Note: the PDK is modified. The flow below ran on ASAP7 with modified .lib files, in which the cells' delays, pin capacitances and power were randomly rescaled. The results are therefore not those of the original ASAP7. The other PDK files (.lef, .gds, wire RC) are unchanged.

### src/rtl/iter_div_fsm.sv
// rtl/iter_div_fsm.sv - control FSM of an iterative restoring divider; optional FSM_STATE_DBG_EN exposes state_dbg
module iter_div_fsm (
    input  logic       clk,
    input  logic       reset,
    input  logic       E,
    input  logic       cout,
    input  logic       zC,
    output logic       LAB,
    output logic       EA,
    output logic       EC,
    output logic       sclrC,
    output logic       sclrR,
    output logic       LR,
    output logic       ER,
`ifdef FSM_STATE_DBG_EN
    output logic [1:0] state_dbg,
`endif
    output logic       done
);

    typedef enum logic [1:0] {
        S1    = 2'b00,
        S2    = 2'b01,
        S3    = 2'b10,
        S_ILL = 2'b11
    } state_t;

    state_t state_q;
    state_t state_d;

    always_ff @(posedge clk) begin
        if (reset) begin
            state_q <= S1;
        end else begin
            state_q <= state_d;
        end
    end

    // Mealy outputs: S1 loads operands the same cycle E rises, S2 picks LR from cout.
    always_comb begin
        state_d = S1;
        LAB     = 1'b0;
        EA      = 1'b0;
        EC      = 1'b0;
        sclrC   = 1'b0;
        sclrR   = 1'b0;
        LR      = 1'b0;
        ER      = 1'b0;
        done    = 1'b0;
        case (state_q)
            S1: begin
                ER      = 1'b1;
                sclrR   = 1'b1;
                EC      = 1'b1;
                sclrC   = 1'b1;
                LAB     = E;
                EA      = E;
                state_d = E ? S2 : S1;
            end
            S2: begin
                ER      = 1'b1;
                EA      = 1'b1;
                EC      = 1'b1;
                LR      = cout;
                state_d = zC ? S3 : S2;
            end
            S3: begin
                done    = 1'b1;
                state_d = E ? S3 : S1;
            end
            default: begin
                state_d = S1;
            end
        endcase
    end

`ifdef FSM_STATE_DBG_EN
    assign state_dbg = state_q;

    always_ff @(posedge clk) begin
        if (!reset) begin
            assert (state_q != S_ILL)
                else $error("iter_div_fsm: illegal state 2'b11");
        end
    end
`endif

endmodule

### config.mk
export PLATFORM = asap7
export DESIGN_NAME = iter_div_fsm
export DESIGN_NICKNAME = d
export VERILOG_FILES = /design/src/rtl/iter_div_fsm.sv
export SDC_FILE = /design/constraint.sdc
export NUM_CORES = 1
export LEC_CHECK = 0
export BC_NLDM_LIB_FILES = /design/modified/asap7sc7p5t_AO_RVT_FF_nldm_211120.lib /design/modified/asap7sc7p5t_INVBUF_RVT_FF_nldm_220122.lib /design/modified/asap7sc7p5t_OA_RVT_FF_nldm_211120.lib /design/modified/asap7sc7p5t_SIMPLE_RVT_FF_nldm_211120.lib /design/modified/asap7sc7p5t_SEQ_RVT_FF_nldm_220123.lib
export BUFFER_PORTS_ARGS = -buffer_cell BUFx2_ASAP7_75t_R
export CORE_AREA = 2 2 6.1 6.3
export CORNER = BC
export DETAILED_ROUTE_END_ITERATION = 10
export DIE_AREA = 0 0 8.1 8.3
export SYNTH_ARGS = -nofsm -noshare
export SYNTH_HDL_FRONTEND = slang
export SYNTH_SLANG_ARGS = --single-unit
### constraint.sdc
# times in ps, capacitances in fF
create_clock -name clk -period 80 [get_ports clk]
set_input_delay 4 -clock clk [delete_from_list [all_inputs] [get_ports clk]]
set_output_delay 4 -clock clk [all_outputs]
set_load 2 [all_outputs]
### asap7_excerpts/config.mk
# From asap7/config.mk (excerpt)
# A value set with ?= is a default, which the design's own settings replace.
export DONT_USE_CELLS          = *x1p*_ASAP7* *xp*_ASAP7*
export DONT_USE_CELLS          += SDF* ICG*
export PLACE_DENSITY ?= 0.60
export MIN_ROUTING_LAYER       ?= M2
export MIN_CLK_ROUTING_LAYER   ?= M4
export MAX_ROUTING_LAYER       ?= M7
### asap7_excerpts/tech.lef
# From asap7/lef/asap7_tech_1x_201209.lef (excerpt)
LAYER M2
  TYPE ROUTING ;
  DIRECTION HORIZONTAL ;
  WIDTH 0.018 ;
  PITCH 0.045 0.036 ;
END M2
LAYER M3
  TYPE ROUTING ;
  DIRECTION VERTICAL ;
  PITCH 0.036 ;
  WIDTH 0.018 ;
END M3
LAYER M4
  TYPE ROUTING ;
  DIRECTION HORIZONTAL ;
  PITCH 0.048 ;
  WIDTH 0.024 ;
END M4
LAYER M5
  TYPE ROUTING ;
  DIRECTION VERTICAL ;
  PITCH 0.048 ;
  WIDTH 0.024 ;
END M5
LAYER M6
  TYPE ROUTING ;
  DIRECTION HORIZONTAL ;
  PITCH 0.064 ;
  WIDTH 0.032 ;
END M6
LAYER M7
  TYPE ROUTING ;
  DIRECTION VERTICAL ;
  PITCH 0.064 ;
  WIDTH 0.032 ;
  TYPE ROUTING ;
  DIRECTION VERTICAL ;
END M7
# From asap7/lef/asap7sc7p5t_28_R_1x_220121a.lef (excerpt)
SITE asap7sc7p5t
  CLASS CORE ;
  SIZE 0.054 BY 0.270 ;
END asap7sc7p5t
### asap7_excerpts/setRC.tcl
# From asap7/setRC.tcl (excerpt)
# kohm/um and fF/um, for estimates until the routed wires are extracted.
set_layer_rc -layer M2 -resistance 4.62311E-02 -capacitance 1.84542E-01
set_layer_rc -layer M3 -resistance 3.63251E-02 -capacitance 1.53955E-01
set_layer_rc -layer M4 -resistance 2.03083E-02 -capacitance 1.89434E-01
set_layer_rc -layer M5 -resistance 1.93005E-02 -capacitance 1.71593E-01
set_layer_rc -layer M6 -resistance 1.18619E-02 -capacitance 1.76146E-01
set_layer_rc -layer M7 -resistance 1.25311E-02 -capacitance 1.47030E-01
set_wire_rc -signal -resistance 3.23151E-02 -capacitance 1.73323E-01
set_wire_rc -clock -resistance 5.13971E-02 -capacitance 1.44549E-01
### asap7_excerpts/modified/cells.lib
/* modified .lib: these are not the original PDK's values */
/* Excerpt of the modified library that the flow read. Cells: for some kinds of gate, the type with
   the most instances after synthesis of the first run. It also covers part of the worst setup path
   after layout of the first run. Delay tables are given for some arcs of that path, cut to the rows
   and columns near its slews and loads. Further tables are examples, with their first few index
   points only. Units and nominal conditions, the same in each file, are given once. Other cells,
   attributes and tables are omitted. */
/* /design/modified/asap7sc7p5t_AO_RVT_FF_nldm_211120.lib (modified) */
library (asap7sc7p5t_AO_RVT_FF_nldm_211120) {
  delay_model : table_lookup;
  capacitive_load_unit (1,ff);
  leakage_power_unit : "1pW";
  time_unit : "1ps";
  voltage_unit : "1V";
  input_threshold_pct_fall : 50;
  input_threshold_pct_rise : 50;
  nom_voltage : 0.77;
  output_threshold_pct_fall : 50;
  output_threshold_pct_rise : 50;
  slew_lower_threshold_pct_fall : 10;
  slew_lower_threshold_pct_rise : 10;
  slew_upper_threshold_pct_fall : 90;
  slew_upper_threshold_pct_rise : 90;
  lu_table_template (delay_template_7x7_x1) {
    variable_1 : input_net_transition;
    variable_2 : total_output_net_capacitance;
  }
  cell (AO33x2_ASAP7_75t_R) {
    area : 0.1458;
    leakage_power () {
      value : 64.6855;
    }
    pin (Y) {
      direction : output;
      function : "(A1 * A2 * A3) + (B1 * B2 * B3)";
      timing () {
        related_pin : "A1";
        timing_sense : positive_unate;
        timing_type : combinational;
        cell_rise (delay_template_7x7_x1) {
          index_1 ("5, 10, 20");
          index_2 ("1.44, 2.88, 5.76");
          values ( \
            "19.8585, 22.7361, 27.3946", \
            "21.0182, 23.8984, 28.5499", \
            "23.6099, 26.4804, 31.1257" \
          );
        }
      }
    }
    pin (A1) {
      direction : input;
      capacitance : 0.687774;
    }
    pin (A2) {
      direction : input;
      capacitance : 0.606652;
    }
    pin (A3) {
      direction : input;
      capacitance : 0.648758;
    }
    pin (B1) {
      direction : input;
      capacitance : 0.729995;
    }
    pin (B2) {
      direction : input;
      capacitance : 0.656576;
    }
    pin (B3) {
      direction : input;
      capacitance : 0.683517;
    }
  }
}
/* /design/modified/asap7sc7p5t_INVBUF_RVT_FF_nldm_220122.lib (modified) */
library (asap7sc7p5t_INVBUF_RVT_FF_nldm_211120) {
  lu_table_template (delay_template_7x7_x1) {
    variable_1 : input_net_transition;
    variable_2 : total_output_net_capacitance;
  }
  power_lut_template (power_template_7x7_x1) {
    variable_1 : input_transition_time;
    variable_2 : total_output_net_capacitance;
  }
  cell (BUFx2_ASAP7_75t_R) {
    area : 0.0729;
    leakage_power () {
      value : 57.4059;
    }
    pin (Y) {
      direction : output;
      function : "A";
      internal_power () {
        related_pin : "A";
        rise_power (power_template_7x7_x1) {
          index_1 ("5, 10, 20");
          index_2 ("1.44, 2.88");
          values ( \
            "0.42583, 0.445263", \
            "0.413084, 0.430005", \
            "0.402262, 0.414084" \
          );
        }
      }
    }
    pin (A) {
      direction : input;
      capacitance : 0.577042;
    }
  }
  cell (BUFx3_ASAP7_75t_R) {
    area : 0.08748;
    pin (Y) {
      direction : output;
      function : "A";
      timing () {
        related_pin : "A";
        timing_sense : positive_unate;
        timing_type : combinational;
        cell_rise (delay_template_7x7_x1) {
          index_1 ("5, 10, 20, 40, 80");
          index_2 ("1.44, 2.88");
          values ( \
            "8.93131, 10.2184", \
            "10.1084, 11.3788", \
            "12.1856, 13.4712", \
            "14.9357, 16.2689", \
            "18.4877, 19.9106" \
          );
        }
      }
    }
    pin (A) {
      direction : input;
      capacitance : 0.693513;
    }
  }
  cell (INVx1_ASAP7_75t_R) {
    area : 0.04374;
    leakage_power () {
      value : 26.093;
    }
    pin (Y) {
      direction : output;
      function : "!A";
      timing () {
        related_pin : "A";
        timing_sense : negative_unate;
        timing_type : combinational;
        cell_rise (delay_template_7x7_x1) {
          index_1 ("5, 10");
          index_2 ("0.72, 1.44, 2.88");
          values ( \
            "4.22141, 5.82654, 8.96965", \
            "5.42272, 7.19338, 10.3223" \
          );
        }
      }
    }
    pin (A) {
      direction : input;
      capacitance : 0.779436;
    }
  }
}
/* /design/modified/asap7sc7p5t_OA_RVT_FF_nldm_211120.lib (modified) */
library (asap7sc7p5t_OA_RVT_FF_nldm_211120) {
  lu_table_template (delay_template_7x7_x1) {
    variable_1 : input_net_transition;
    variable_2 : total_output_net_capacitance;
  }
  cell (OA211x2_ASAP7_75t_R) {
    area : 0.11664;
    leakage_power () {
      value : 117.561;
    }
    pin (Y) {
      direction : output;
      function : "(A1 * B * C) + (A2 * B * C)";
      timing () {
        related_pin : "A1";
        timing_sense : positive_unate;
        timing_type : combinational;
        cell_rise (delay_template_7x7_x1) {
          index_1 ("5, 10");
          index_2 ("1.44, 2.88, 5.76");
          values ( \
            "11.6154, 13.3461, 16.2046", \
            "12.4672, 14.1405, 17.0127" \
          );
        }
      }
    }
    pin (A1) {
      direction : input;
      capacitance : 0.611518;
    }
    pin (A2) {
      direction : input;
      capacitance : 0.644573;
    }
    pin (B) {
      direction : input;
      capacitance : 0.493829;
    }
    pin (C) {
      direction : input;
      capacitance : 0.505405;
    }
  }
}
/* /design/modified/asap7sc7p5t_SIMPLE_RVT_FF_nldm_211120.lib (modified) */
library (asap7sc7p5t_SIMPLE_RVT_FF_nldm_250407) {
  lu_table_template (delay_template_7x7) {
    variable_1 : input_net_transition;
    variable_2 : total_output_net_capacitance;
  }
  power_lut_template (power_template_7x7) {
    variable_1 : input_transition_time;
    variable_2 : total_output_net_capacitance;
  }
  cell (AND2x2_ASAP7_75t_R) {
    area : 0.08748;
    cell_leakage_power : 58.4893;
    leakage_power () {
      value : 58.4893;
    }
    pin (Y) {
      direction : output;
      function : "(A * B)";
      internal_power () {
        related_pin : "B";
        rise_power (power_template_7x7) {
          index_1 ("5, 10");
          index_2 ("1.44, 2.88");
          values ( \
            "0.993255, 1.02642", \
            "0.978236, 1.00723" \
          );
        }
      }
    }
    pin (A) {
      direction : input;
      capacitance : 0.74084;
    }
    pin (B) {
      direction : input;
      capacitance : 0.755884;
    }
  }
  cell (AND3x1_ASAP7_75t_R) {
    area : 0.08748;
    pin (Y) {
      direction : output;
      function : "(A * B * C)";
      timing () {
        related_pin : "B";
        timing_sense : positive_unate;
        timing_type : combinational;
        cell_rise (delay_template_7x7) {
          index_1 ("5, 10");
          index_2 ("0.72, 1.44, 2.88");
          values ( \
            "14.4244, 16.6642, 20.4903", \
            "15.238, 17.4714, 21.3013" \
          );
        }
      }
    }
    pin (A) {
      direction : input;
      capacitance : 0.855852;
    }
    pin (B) {
      direction : input;
      capacitance : 0.802306;
    }
    pin (C) {
      direction : input;
      capacitance : 0.845496;
    }
  }
  cell (NOR2x2_ASAP7_75t_R) {
    area : 0.1458;
    cell_leakage_power : 77.0686;
    leakage_power () {
      value : 77.0686;
    }
    pin (Y) {
      direction : output;
      function : "(!A * !B)";
      timing () {
        related_pin : "A";
        timing_sense : negative_unate;
        timing_type : combinational;
        cell_rise (delay_template_7x7) {
          index_1 ("5, 10");
          index_2 ("1.44, 2.88");
          values ( \
            "6.14673, 7.88211", \
            "7.22835, 9.02412" \
          );
        }
      }
    }
    pin (A) {
      direction : input;
      capacitance : 1.89748;
    }
    pin (B) {
      direction : input;
      capacitance : 2.00392;
    }
  }
}
/* /design/modified/asap7sc7p5t_SEQ_RVT_FF_nldm_220123.lib (modified) */
library (asap7sc7p5t_SEQ_RVT_FF_nldm_220123) {
  lu_table_template (delay_template_7x7) {
    variable_1 : input_net_transition;
    variable_2 : total_output_net_capacitance;
  }
  power_lut_template (passive_power_template_7x1) {
    variable_1 : input_transition_time;
  }
  cell (DFFHQNx1_ASAP7_75t_R) {
    area : 0.2916;
    leakage_power () {
      value : 81.3769;
    }
    pin (QN) {
      direction : output;
      function : "IQN";
      timing () {
        related_pin : "CLK";
        timing_sense : non_unate;
        timing_type : rising_edge;
        cell_rise (delay_template_7x7) {
          index_1 ("5, 10");
          index_2 ("2.88, 5.76");
          values ( \
            "27.6464, 33.5722", \
            "28.6469, 34.586" \
          );
        }
      }
    }
    pin (CLK) {
      direction : input;
      capacitance : 0.52723;
      internal_power () {
        when : "(!D * !QN)";
        fall_power (passive_power_template_7x1) {
          index_1 ("5, 10");
          values ( \
            "0.890524, 0.883336" \
          );
        }
      }
    }
    pin (D) {
      direction : input;
      capacitance : 0.627563;
    }
    ff (IQN,IQNN) {
      clocked_on : "CLK";
      next_state : "!D";
    }
  }
}
The following results are with the modified .lib, not the original.
# [After elaboration in Yosys (flattened, before gate mapping)]
# Cells that the tools add are included.
[word_totals] register_bits=2 in_bits=5
[classes] n_eq_ne=2 mux=10 reduce_logical=2
[op_table] operator="2-to-1 mux 1 bit" n=6
[op_table] operator="one-hot mux 2 bit (3 select lines)" n=1
[op_table] operator="2-to-1 mux 2 bit" n=2
[op_table] operator="equality test 2 x 1 -> 1 bit (second input constant)" n=1
[op_table] operator="equality test 2 bit (second input constant)" n=1
[op_table] operator="logical NOT 2 bit" n=1
[op_table] operator="one-hot mux 1 bit (2 select lines)" n=1
[op_table] operator="OR reduction 2 bit" n=1

# [Longest topological paths before layout]
# Gate-level depths: netlist of the first run.
[logic_depth] depth_word=3 depth_mapped=3

# [Worst setup path before layout of the first run]
# OpenSTA, ideal clock, no wires.
[synth_timing] kind="register -> register" from="reg state_q[1]" to="reg state_q[1]" setup_time_ps=5.9 arrival_time_ps=79.2 t_required_ps=74.1 setup_slack_ps=-5.1 path_stages_with_launch=3 n_path_buf=0 cell_sequence="DFFHQNx1 -> NOR2x2 -> AO33x2"
[synth_via] elab_chain_cells=2 word_cells_on_any_way=4 cone_classes="2 x eq/ne; 1 x mux; 1 x reduce/logical"
[synth_lines] item="from (decl)" line="28" source="state_t state_q;"
[synth_lines] item="from (signal assigned)" line="35" source="state_q <= state_d;"
[synth_lines] item="equality test 2 bit, or another cell as far along" line="50" source="case (state_q)"
[synth_lines] item="one-hot mux 2 bit (3 select lines) (*)" line="50"
# Every way passes the cells marked *; elsewhere a longest branch is shown, timed or not.
# A chain may end at the register's enable or synchronous reset.

# [Worst setup path after layout of the first run]
[layout_timing] from="reg state_q[0]" to="out LAB"
[layout_via] elab_chain_cells=2
[layout_lines] item="logical NOT 2 bit" line="50"
[layout_lines] item="2-to-1 mux 1 bit" line="50"
[layout_lines] item="to (decl)" line="8" source="output logic LAB,"
# Every way passes these cells.

# [Cells and area after synthesis of the first run, for the excerpt's cell types]
[synth_cells_by_type] cell="DFFHQNx1" n=2 total_area_um2=0.583
[synth_cells_by_type] cell="AND2x2" n=2 total_area_um2=0.175
[synth_cells_by_type] cell="AND3x1" n=2 total_area_um2=0.175
[synth_cells_by_type] cell="BUFx2" n=2 total_area_um2=0.146
[synth_cells_by_type] cell="INVx1" n=2 total_area_um2=0.087
[synth_cells_by_type] cell="AO33x2" n=1 total_area_um2=0.146
[synth_cells_by_type] cell="NOR2x2" n=1 total_area_um2=0.146
[synth_cells_by_type] cell="OA211x2" n=1 total_area_um2=0.117
[synth_cells_by_type] cell="other types (2)" n=2 total_area_um2=0.190
[synth_cells_by_type] cell="all cells" n=15 total_area_um2=1.764

# [Cell delays on the worst setup path of the routed design of the first run]
# Extracted parasitics: loads include the wires, and delays are computed at the effective capacitance, not at the whole load.
[layout_launch] kind="register -> output" launch_clk_at_ps=18.1
[layout_arcs] cell="DFFHQNx1" pins="CLK->QN" edges="rise->rise" input_wire_delay_ps=0.0 input_transition_ps=4.1 load_cap_fF=3.72 cell_delay_ps=29.1
[layout_arcs] cell="BUFx3" pins="A->Y" edges="rise->rise" input_wire_delay_ps=0.2 input_transition_ps=20.5 load_cap_fF=2.46 cell_delay_ps=13.1
[layout_arcs] cell="AND3x1" pins="B->Y" edges="rise->rise" input_wire_delay_ps=0.2 input_transition_ps=6.7 load_cap_fF=0.82 cell_delay_ps=15.0
[layout_arcs] cell="BUFx3" pins="A->Y" edges="rise->rise" input_wire_delay_ps=0.1 input_transition_ps=8.2 load_cap_fF=2.20 cell_delay_ps=10.3
[layout_path_end] arrival_time_ps=86.1 t_required_ps=76.0 setup_slack_ps=-10.1

The following results are with the modified .lib, not the original.
==> flow_summary.yaml, run 1 <==
synth:
  netlist_area_um2: 1.76
  ys_top_cells_by_area: "DFFHQNx1 (33%), AND2x2 (9.9%), AND3x1 (9.9%)"
  synth_cells: 15
  syn_nets: 20
  yosysSeqAreaShare: 0.331
  ys.flop_type: "DFFHQNx1"
  async_reset_ff_frac: 0
  synth_common_cells: "AND2x2 (2), AND3x1 (2), BUFx2 (2), DFFHQNx1 (2), INVx1 (2)"
  synth_top_cell_area_share: 0.331
  synth_seq_cells: 2
  yosysWarnings: 1
  avgSynthCellArea_um2: 0.118
  synth_area_leader_cell: "DFFHQNx1"
  ys_types: 10
setup_path:
  path_max_fanout: 3
  start_kind: "flop"
  cp.arrival_ps: 86
  critical_path_class: "reg -> out"
  crit_start: "state_q[0]"
  cp.required_ps: 76
  cp-end-kind: "primary output"
  r2r_start: "state_q[1]"
floorplan:
  die-area_um2: 67.2
  initial_core_util: 0.109
  die_x_um: 8.10
  core_area_um2: 16.2
  ios: 13
  rows: 15
  die_h_um: 8.30
detailed_routing:
  first_pass_iters: 2
  drt-wirelength-per-cell_um: 0.952
  drtAntennaViolNets: 0
  drc: 0
  vias: 194
  dr.first_iter.drc_count: 4
  routed_wl_um: 60
  viasPerCell: 3.08
sta:
  worstMarginPinSlew_ps: 20.5
  fin_setup_tns_ps: -42.3
  fin_skew_ps: 1.17
  slew_violations: 0
  setup_viol_count_final: 6
  rsz0062_at_grt: "yes"
  final-hold-violation-count: 0
  fin_crit_ps: 90.1
  timing.final.crit_share: 1.13
  fmax_mhz: 11100
  max_slew_margin: 0.936
  worst_slack_ps: -10.1
cells_and_area:
  final_nets: 39
  largest_register: "state_q"
  post-route-util: 0.268
  largest_reg_flops: 2
  synthToLayoutAreaGrowth_pct: 146
  drive_gt1_frac: 0.848
  top_regs: "state_q x2"
  final_area_um2: 4.34
  diodes: 0
clocking:
  cts_tree: "built"
  clk_pin_slew_ps: 5
  cts.sinks: 2
  cts_buffers: 3
  root_buffer: "BUFx2"
  clkLatencyLatePin_ps: 19
  htreeDepth: 1
  cts_hold_buf: 0
  clockBufferDepth: 2
place:
  dp_hpwl_um: 55.1
  portBuffers: 12
  routabilityCongestion: 0.465
  place_area_um2: 3.56
min_path:
  hold_path.class: "in -> reg"
  min-delay-start: "zC"
flow_run:
  cap_violations: 0
pwr:
  peakVddDrop_uv: 7930
  p_per_area_nw_per_um2: 69000
  p_leak_uw: 0.00204
  power_uw: 300
outcome:
  outcome: "finished with violations"
  violations: "setup timing"
global_route:
  grt_pass1_vias: 218
  grt_max_degree: 6
  grt_first_pass_wirelength_um: 94
  grt.total_usage: 0.0126
  grt_overflow: 0
kinds of logic (layout without fill, tap and decap cells):
family	count (synthesis)	in the layout	share of synthesized area
DFF	2	2	0.331
AOI/OAI and AO/OA	3	3	0.207
and+or+nand+nor	5	5	0.281
buffers and inverters	5	23	0.182
per-layer routing:
metal  vias to the layer above  track usage  routed length (um)
M1                          84            -                   -
M2                          86       0.0170                  17
M3                          15       0.0181                  19
M4                           9       0.0168                  11
M5                           0       0.0131                  11
M6                           0            0                   0
M7                           -            0                   0
through the flow:
step	setup WS [ps]	hold WS, ps	std cells
2_1_floorplan	1.54	12.5	15
3_3_place_gp	5.10	22.8	57
3_5_place_dp	4.20	22.9	57
4_1_cts	-11.0	3.69	62
5_1_grt	-13.0	3.31	63
6_report	-10.1	3.97	63
what timing repair did:
item / CTS / global route
resized for setup: 5 / 5
gates cloned: 0 / 0
setup endpoints to repair: 7 / 7
setup buffers: 1 / 1
layout make-up:
class | count | area, um^2
timing repair buffer | 16 | 1.49
multi-input combinational | 8 | 0.919
inverter | 3 | 0.175
sequential | 2 | 0.598
tap | 30 | 0.875
clock buffer | 4 | 0.292
fill | 79 | 11.8
path summary, 6_finish.rpt:
check | endpoint | slack (ps) | cells after the start
worst max-delay path | LAB | -10 | 3
worst min-delay path | state_q[1] | 4 | 2
worst min register to register | state_q[1] | 43 | 2
worst max register to register | state_q[1] | -2 | 3
power by group:
group          switching (uW)  internal [uW]  total [uW]
Combinational            25.5           70.0        95.5
Clock                    25.3            123         149
Sequential               4.10           51.5        55.6
Total                    54.9            245         300
cell usage in the layout (no fill, tap or decap):
cell | Yosys | routed
OA21x2 | 1 | 1
BUFx2 | 2 | 10
AND2x2 | 2 | 1
BUFx3 | 0 | 7
BUFx6f | 0 | 3
INVx1 | 2 | 2
DFFHQNx1 | 2 | 1
AND2x4 | 0 | 1
AO33x2 | 1 | 1
DFFHQNx2 | 0 | 1
OA211x2 | 1 | 1
INVx4 | 1 | 1
AND3x1 | 2 | 2
NOR2x2 | 1 | 1
worst max-delay path: stages, from the launching register on:
cell	delay (ps)
DFFHQNx1	29
BUFx3	13
AND3x1	15
BUFx3	10
(Power assumes the default switching activity.)
==> run 2, diff against run 1 <==
==> constraint.sdc (replaced) <==
# times in ps, capacitances in fF
create_clock -name clk -period 80 [get_ports clk]
set_input_delay 4 -clock clk [delete_from_list [all_inputs] [get_ports clk]]
set_output_delay 4 -clock clk [all_outputs]
set_load 10 [all_outputs]
The following results are with the modified .lib, not the original.
==> flow_summary.yaml, run 2 (same netlist as run 1, synthesis figures left out) <==
cells_and_area:
  post-route-util: 0.256
  final-seq-area_um2: 0.612
  final_area_um2: 4.14
  multi_input_area_um2: 0.860
  largest_reg_flops: 2
  layout_commonest_cell: "BUFx2"
  synthToLayoutAreaGrowth_pct: 135
  top_regs: "state_q x2"
  fin_cells: 60
  final_nets: 36
  fillerInstances: 72
  diodes: 0
  largest_register: "state_q"
  final_cell_mix: "BUFx2 (9), BUFx6f (4), BUFx3 (3)"
  drive_gt1_frac: 0.867
global_route:
  grt_first_pass_wirelength_um: 92
  grt_max_degree: 9
  grt_pass1_vias: 199
  grt_overflow: 0
  grt.total_usage: 0.0129
place:
  dp_hpwl_um: 52.8
  routabilityCongestion: 0.465
  dp.cells: 55
  portBuffers: 12
  place_area_um2: 3.38
setup_path:
  r2r_start: "state_q[1]"
  path_max_fanout: 4
  r2r_setup_slack_ps: -6
  critical_path_class: "reg -> out"
  path_cells: "INVx4 > AND3x1 > BUFx6f"
  cp.arrival_ps: 89
  cpMaxStageDelayCell: "DFFHQNx2"
  cp_top_family: "flip-flops"
  cp.required_ps: 76
  reg2reg_to: "state_q[1]"
  reg2reg_depth: 3
  cp-end-kind: "primary output"
  path_buf_inv: 2
  start_kind: "flop"
  crit_path_max_incr_delay_ps: 32
detailed_routing:
  m4_length_um: 8
  first_pass_iters: 2
  route.m3.wl_um: 18
  drtAntennaViolNets: 0
  drt-m2-wl_um: 20
  dr.first_iter.drc_count: 6
  vias: 184
  drc: 0
  routed_wl_um: 60
  drt-wirelength-per-cell_um: 1.00
  dr.max_layer_used: "M5"
  viasPerCell: 3.07
floorplan:
  die_x_um: 8.10
  rows: 15
  ios: 13
  core_area_um2: 16.2
  die_h_um: 8.30
  initial_core_util: 0.109
  die-area_um2: 67.2
sta:
  setup_viol_count_final: 8
  rsz0062_at_grt: "yes"
  fin_crit_ps: 93.2
  max_slew_margin: 0.915
  worstMarginPinSlew_ps: 27.3
  final-hold-violation-count: 0
  slew_violations: 0
  fmax_mhz: 10700
  worst_slack_ps: -13.2
  fin_skew_ps: 1.24
  timing.final.crit_share: 1.17
pwr:
  peakVddDrop_uv: 13000
  p_leak_uw: 0.00178
  power_uw: 334
  p_per_area_nw_per_um2: 80700
clocking:
  cts.sinks: 2
  cts_hold_buf: 0
  cts_buffers: 3
  clkLatencyLatePin_ps: 19
  cts_tree: "built"
  root_buffer: "BUFx2"
  clk_pin_slew_ps: 6
  clockBufferDepth: 2
  htreeDepth: 1
min_path:
  hold_path.class: "in -> reg"
  min_path_cells: 2
  holdPathEnd: "state_q[1]"
  min-delay-start: "zC"
outcome:
  violations: "setup timing"
  outcome: "finished with violations"
flow_run:
  cap_violations: 0
==> run 2: cell count changes in the layout (fill, tap and decap cells not counted), sizes merged <==
cell  change
BUF       -3
==> run 2: how the worst max path moves through the flow <==
stage | endpoint | from | slack [ps] | depth (start not counted)
after detailed placement | LR | state_q[0] | 0.03 | 3
final | LR | state_q[0] | -13 | 3
after global placement | LR | state_q[0] | 0.4 | 3
after floorplan | state_q[1] | state_q[1] | -21 | 2
after global routing | LR | state_q[0] | -16 | 3
after CTS | LR | state_q[0] | -14 | 3
==> run 2: per-layer routing <==
layer / GRT usage / up-vias
M6: 0 / 0
M1: - / 78
M3: 0.0149 / 16
M7: 0 / -
M4: 0.00540 / 8
M2: 0.0201 / 82
M5: 0.0274 / 0
==> run 2: stage by stage <==
stage               hold slack [ps]  setup slack, ps  setup TNS (ps)
global route                   3.00            -16.3           -91.5
finish                         3.86            -13.2           -69.0
floorplan                      12.5            -21.3           -65.7
CTS                            3.72            -13.7           -64.5
global placement               22.6            0.390               0
detailed placement             22.8           0.0273               0
==> run 2: final cells by class <==
type	count	area share
Clock buffer	4	0.0704
Tap cell	30	0.211
Inverter	3	0.0423
Timing Repair Buffer	13	0.320
Multi-Input combinational cell	8	0.208
Sequential cell	2	0.148
==> run 2: timing repair <==
| action | 4_1_cts | 5_1_grt |
|---|---|---|
| resized for setup | 14 | 1 |
| setup buffers | 0 | 1 |
| pin swaps | 1 | 1 |
| hold endpoints to repair | 0 | 0 |
| endpoints found under the setup margin | 8 | 8 |
==> run 2: where the power goes <==
group          leakage [uW]  switching (uW)  total, uW  internal, uW
sequential         0.000219            5.79       57.9          52.1
clock              0.000115            25.6        149           123
combinational       0.00145            59.4        127          67.7
==> run 3, diff against run 2 <==
- CTS_BUF_LIST: not set -> BUFx4_ASAP7_75t_R BUFx8_ASAP7_75t_R
The following results are with the modified .lib, not the original.
==> flow_summary.yaml, run 3 (same netlist as run 1, synthesis figures left out) <==
outcome:
  outcome: "finished with violations"
  violations: "setup timing"
global_route:
  grt_max_degree: 7
  grt_first_pass_wirelength_um: 98
  grt_pass1_vias: 217
  grt.total_usage: 0.0134
  grt_overflow: 0
setup_path:
  cp_top_family: "flip-flops"
  crit_path_max_incr_delay_ps: 32
  path_max_fanout: 4
  cp.required_ps: 76
  r2r_setup_slack_ps: -3
  path_cells: "INVx4 > AND3x1 > BUFx6f"
  start_kind: "flop"
  cp-end-kind: "primary output"
  cp.arrival_ps: 96
  critical_path_class: "reg -> out"
  path_buf_inv: 2
  cpMaxStageDelayCell: "DFFHQNx2"
sta:
  worst_slack_ps: -19.7
  slew_violations: 0
  rsz0062_at_grt: "yes"
  worstMarginPinSlew_ps: 18.7
  timing.final.crit_share: 1.25
  max_slew_margin: 0.942
  setup_viol_count_final: 9
  fin_skew_ps: 0.673
  fmax_mhz: 10000
  fin_crit_ps: 99.7
  final-hold-violation-count: 0
cells_and_area:
  largest_reg_flops: 2
  layout_commonest_cell: "BUFx6f"
  final_area_um2: 4.67
  final_nets: 39
  diodes: 0
  final-seq-area_um2: 0.612
  fillerInstances: 75
  post-route-util: 0.288
  multi_input_area_um2: 0.860
  final_cell_mix: "BUFx6f (6), BUFx2 (5), BUFx4 (4)"
  drive_gt1_frac: 0.879
  top_regs: "state_q x2"
  largest_register: "state_q"
  synthToLayoutAreaGrowth_pct: 164
clocking:
  clk_pin_slew_ps: 6
  cts_tree: "built"
  cts.sinks: 2
  htreeDepth: 1
  clkLatencyLatePin_ps: 25
  root_buffer: "BUFx4"
  clockBufferDepth: 2
  cts_buffers: 3
detailed_routing:
  routed_wl_um: 62
  drtAntennaViolNets: 0
  viasPerCell: 3.11
  dr.max_layer_used: "M5"
  first_pass_iters: 2
  dr.first_iter.drc_count: 9
  vias: 196
  route.m3.wl_um: 21
  drc: 0
  m4_length_um: 7
  drt-wirelength-per-cell_um: 0.984
  drt-m2-wl_um: 20
place:
  routabilityCongestion: 0.465
  dp_hpwl_um: 52.8
  portBuffers: 12
  place_area_um2: 3.38
floorplan:
  initial_core_util: 0.109
  ios: 13
  die_x_um: 8.10
  core_area_um2: 16.2
  die-area_um2: 67.2
  rows: 15
  die_h_um: 8.30
pwr:
  p_per_area_nw_per_um2: 95800
  peakVddDrop_uv: 14000
  p_leak_uw: 0.00230
flow_run:
  cap_violations: 0
min_path:
  hold_path.class: "in -> reg"
## run 3: cell types whose count changed in the layout (fill, tap and decap cells not counted), sizes merged
cell  previous run  this run
BUF             17        20
## run 3: per-stage QoR
step | cells | hold WS [ps] | TNS, ps | worst slack [ps] | total power (uW)
2_1_floorplan | 15 | 12.5 | -65.7 | -21.3 | 132
3_3_place_gp | 55 | 22.6 | 0 | 0.390 | 160
3_5_place_dp | 55 | 22.8 | 0 | 0.0273 | 160
4_1_cts | 63 | 1.18 | -107 | -20.1 | 449
5_1_grt | 63 | 1.26 | -126 | -22.2 | 456
6_report | 63 | 1.52 | -108 | -19.7 | 447
## run 3: repair_timing
action | 4_1_cts | 5_1_grt
setup buffers | 3 | 0
pin swaps | 1 | 0
hold buffers | 1 | 0
cloned | 0 | 0
hold endpoints to repair | 2 | 0
endpoints found under the setup margin | 8 | 9
gates resized for setup | 21 | 0
## run 3: where the power goes
group / total (uW) / switching, uW / internal, uW
Sequential: 57.2 / 5.14 / 52.0
Combinational: 141 / 61.8 / 79.3
Clock: 249 / 25.5 / 223
## run 3: worst reg2reg max path, stage delays in order (launching register included)
cell and delay, ps:
DFFHQNx2 32, BUFx3 13, AND2x2 12, AO33x2 23
## run 3: area by class of cell
class                           count  share of cell area
Clock buffer                        4              0.0875
Inverter                            3              0.0375
Tap cell                           30               0.188
Timing Repair Buffer               16               0.372
Sequential cell                     2               0.131
Multi-Input combinational cell      8               0.184
## run 3: path summary, 6_finish.rpt
check	from	end	cells after the start
setup / recovery	state_q[0]	LR	3
hold / removal	E	state_q[1]	2
setup reg to reg	state_q[1]	state_q[1]	3
hold reg to reg	state_q[0]	state_q[0]	1
## run 3: layer usage
metal / global-route usage / up-vias
M1: - / 84
M2: 0.0201 / 87
M3: 0.0195 / 18
M4: 0.00420 / 7
M5: 0.0249 / 0
M6: 0 / 0
M7: 0 / -
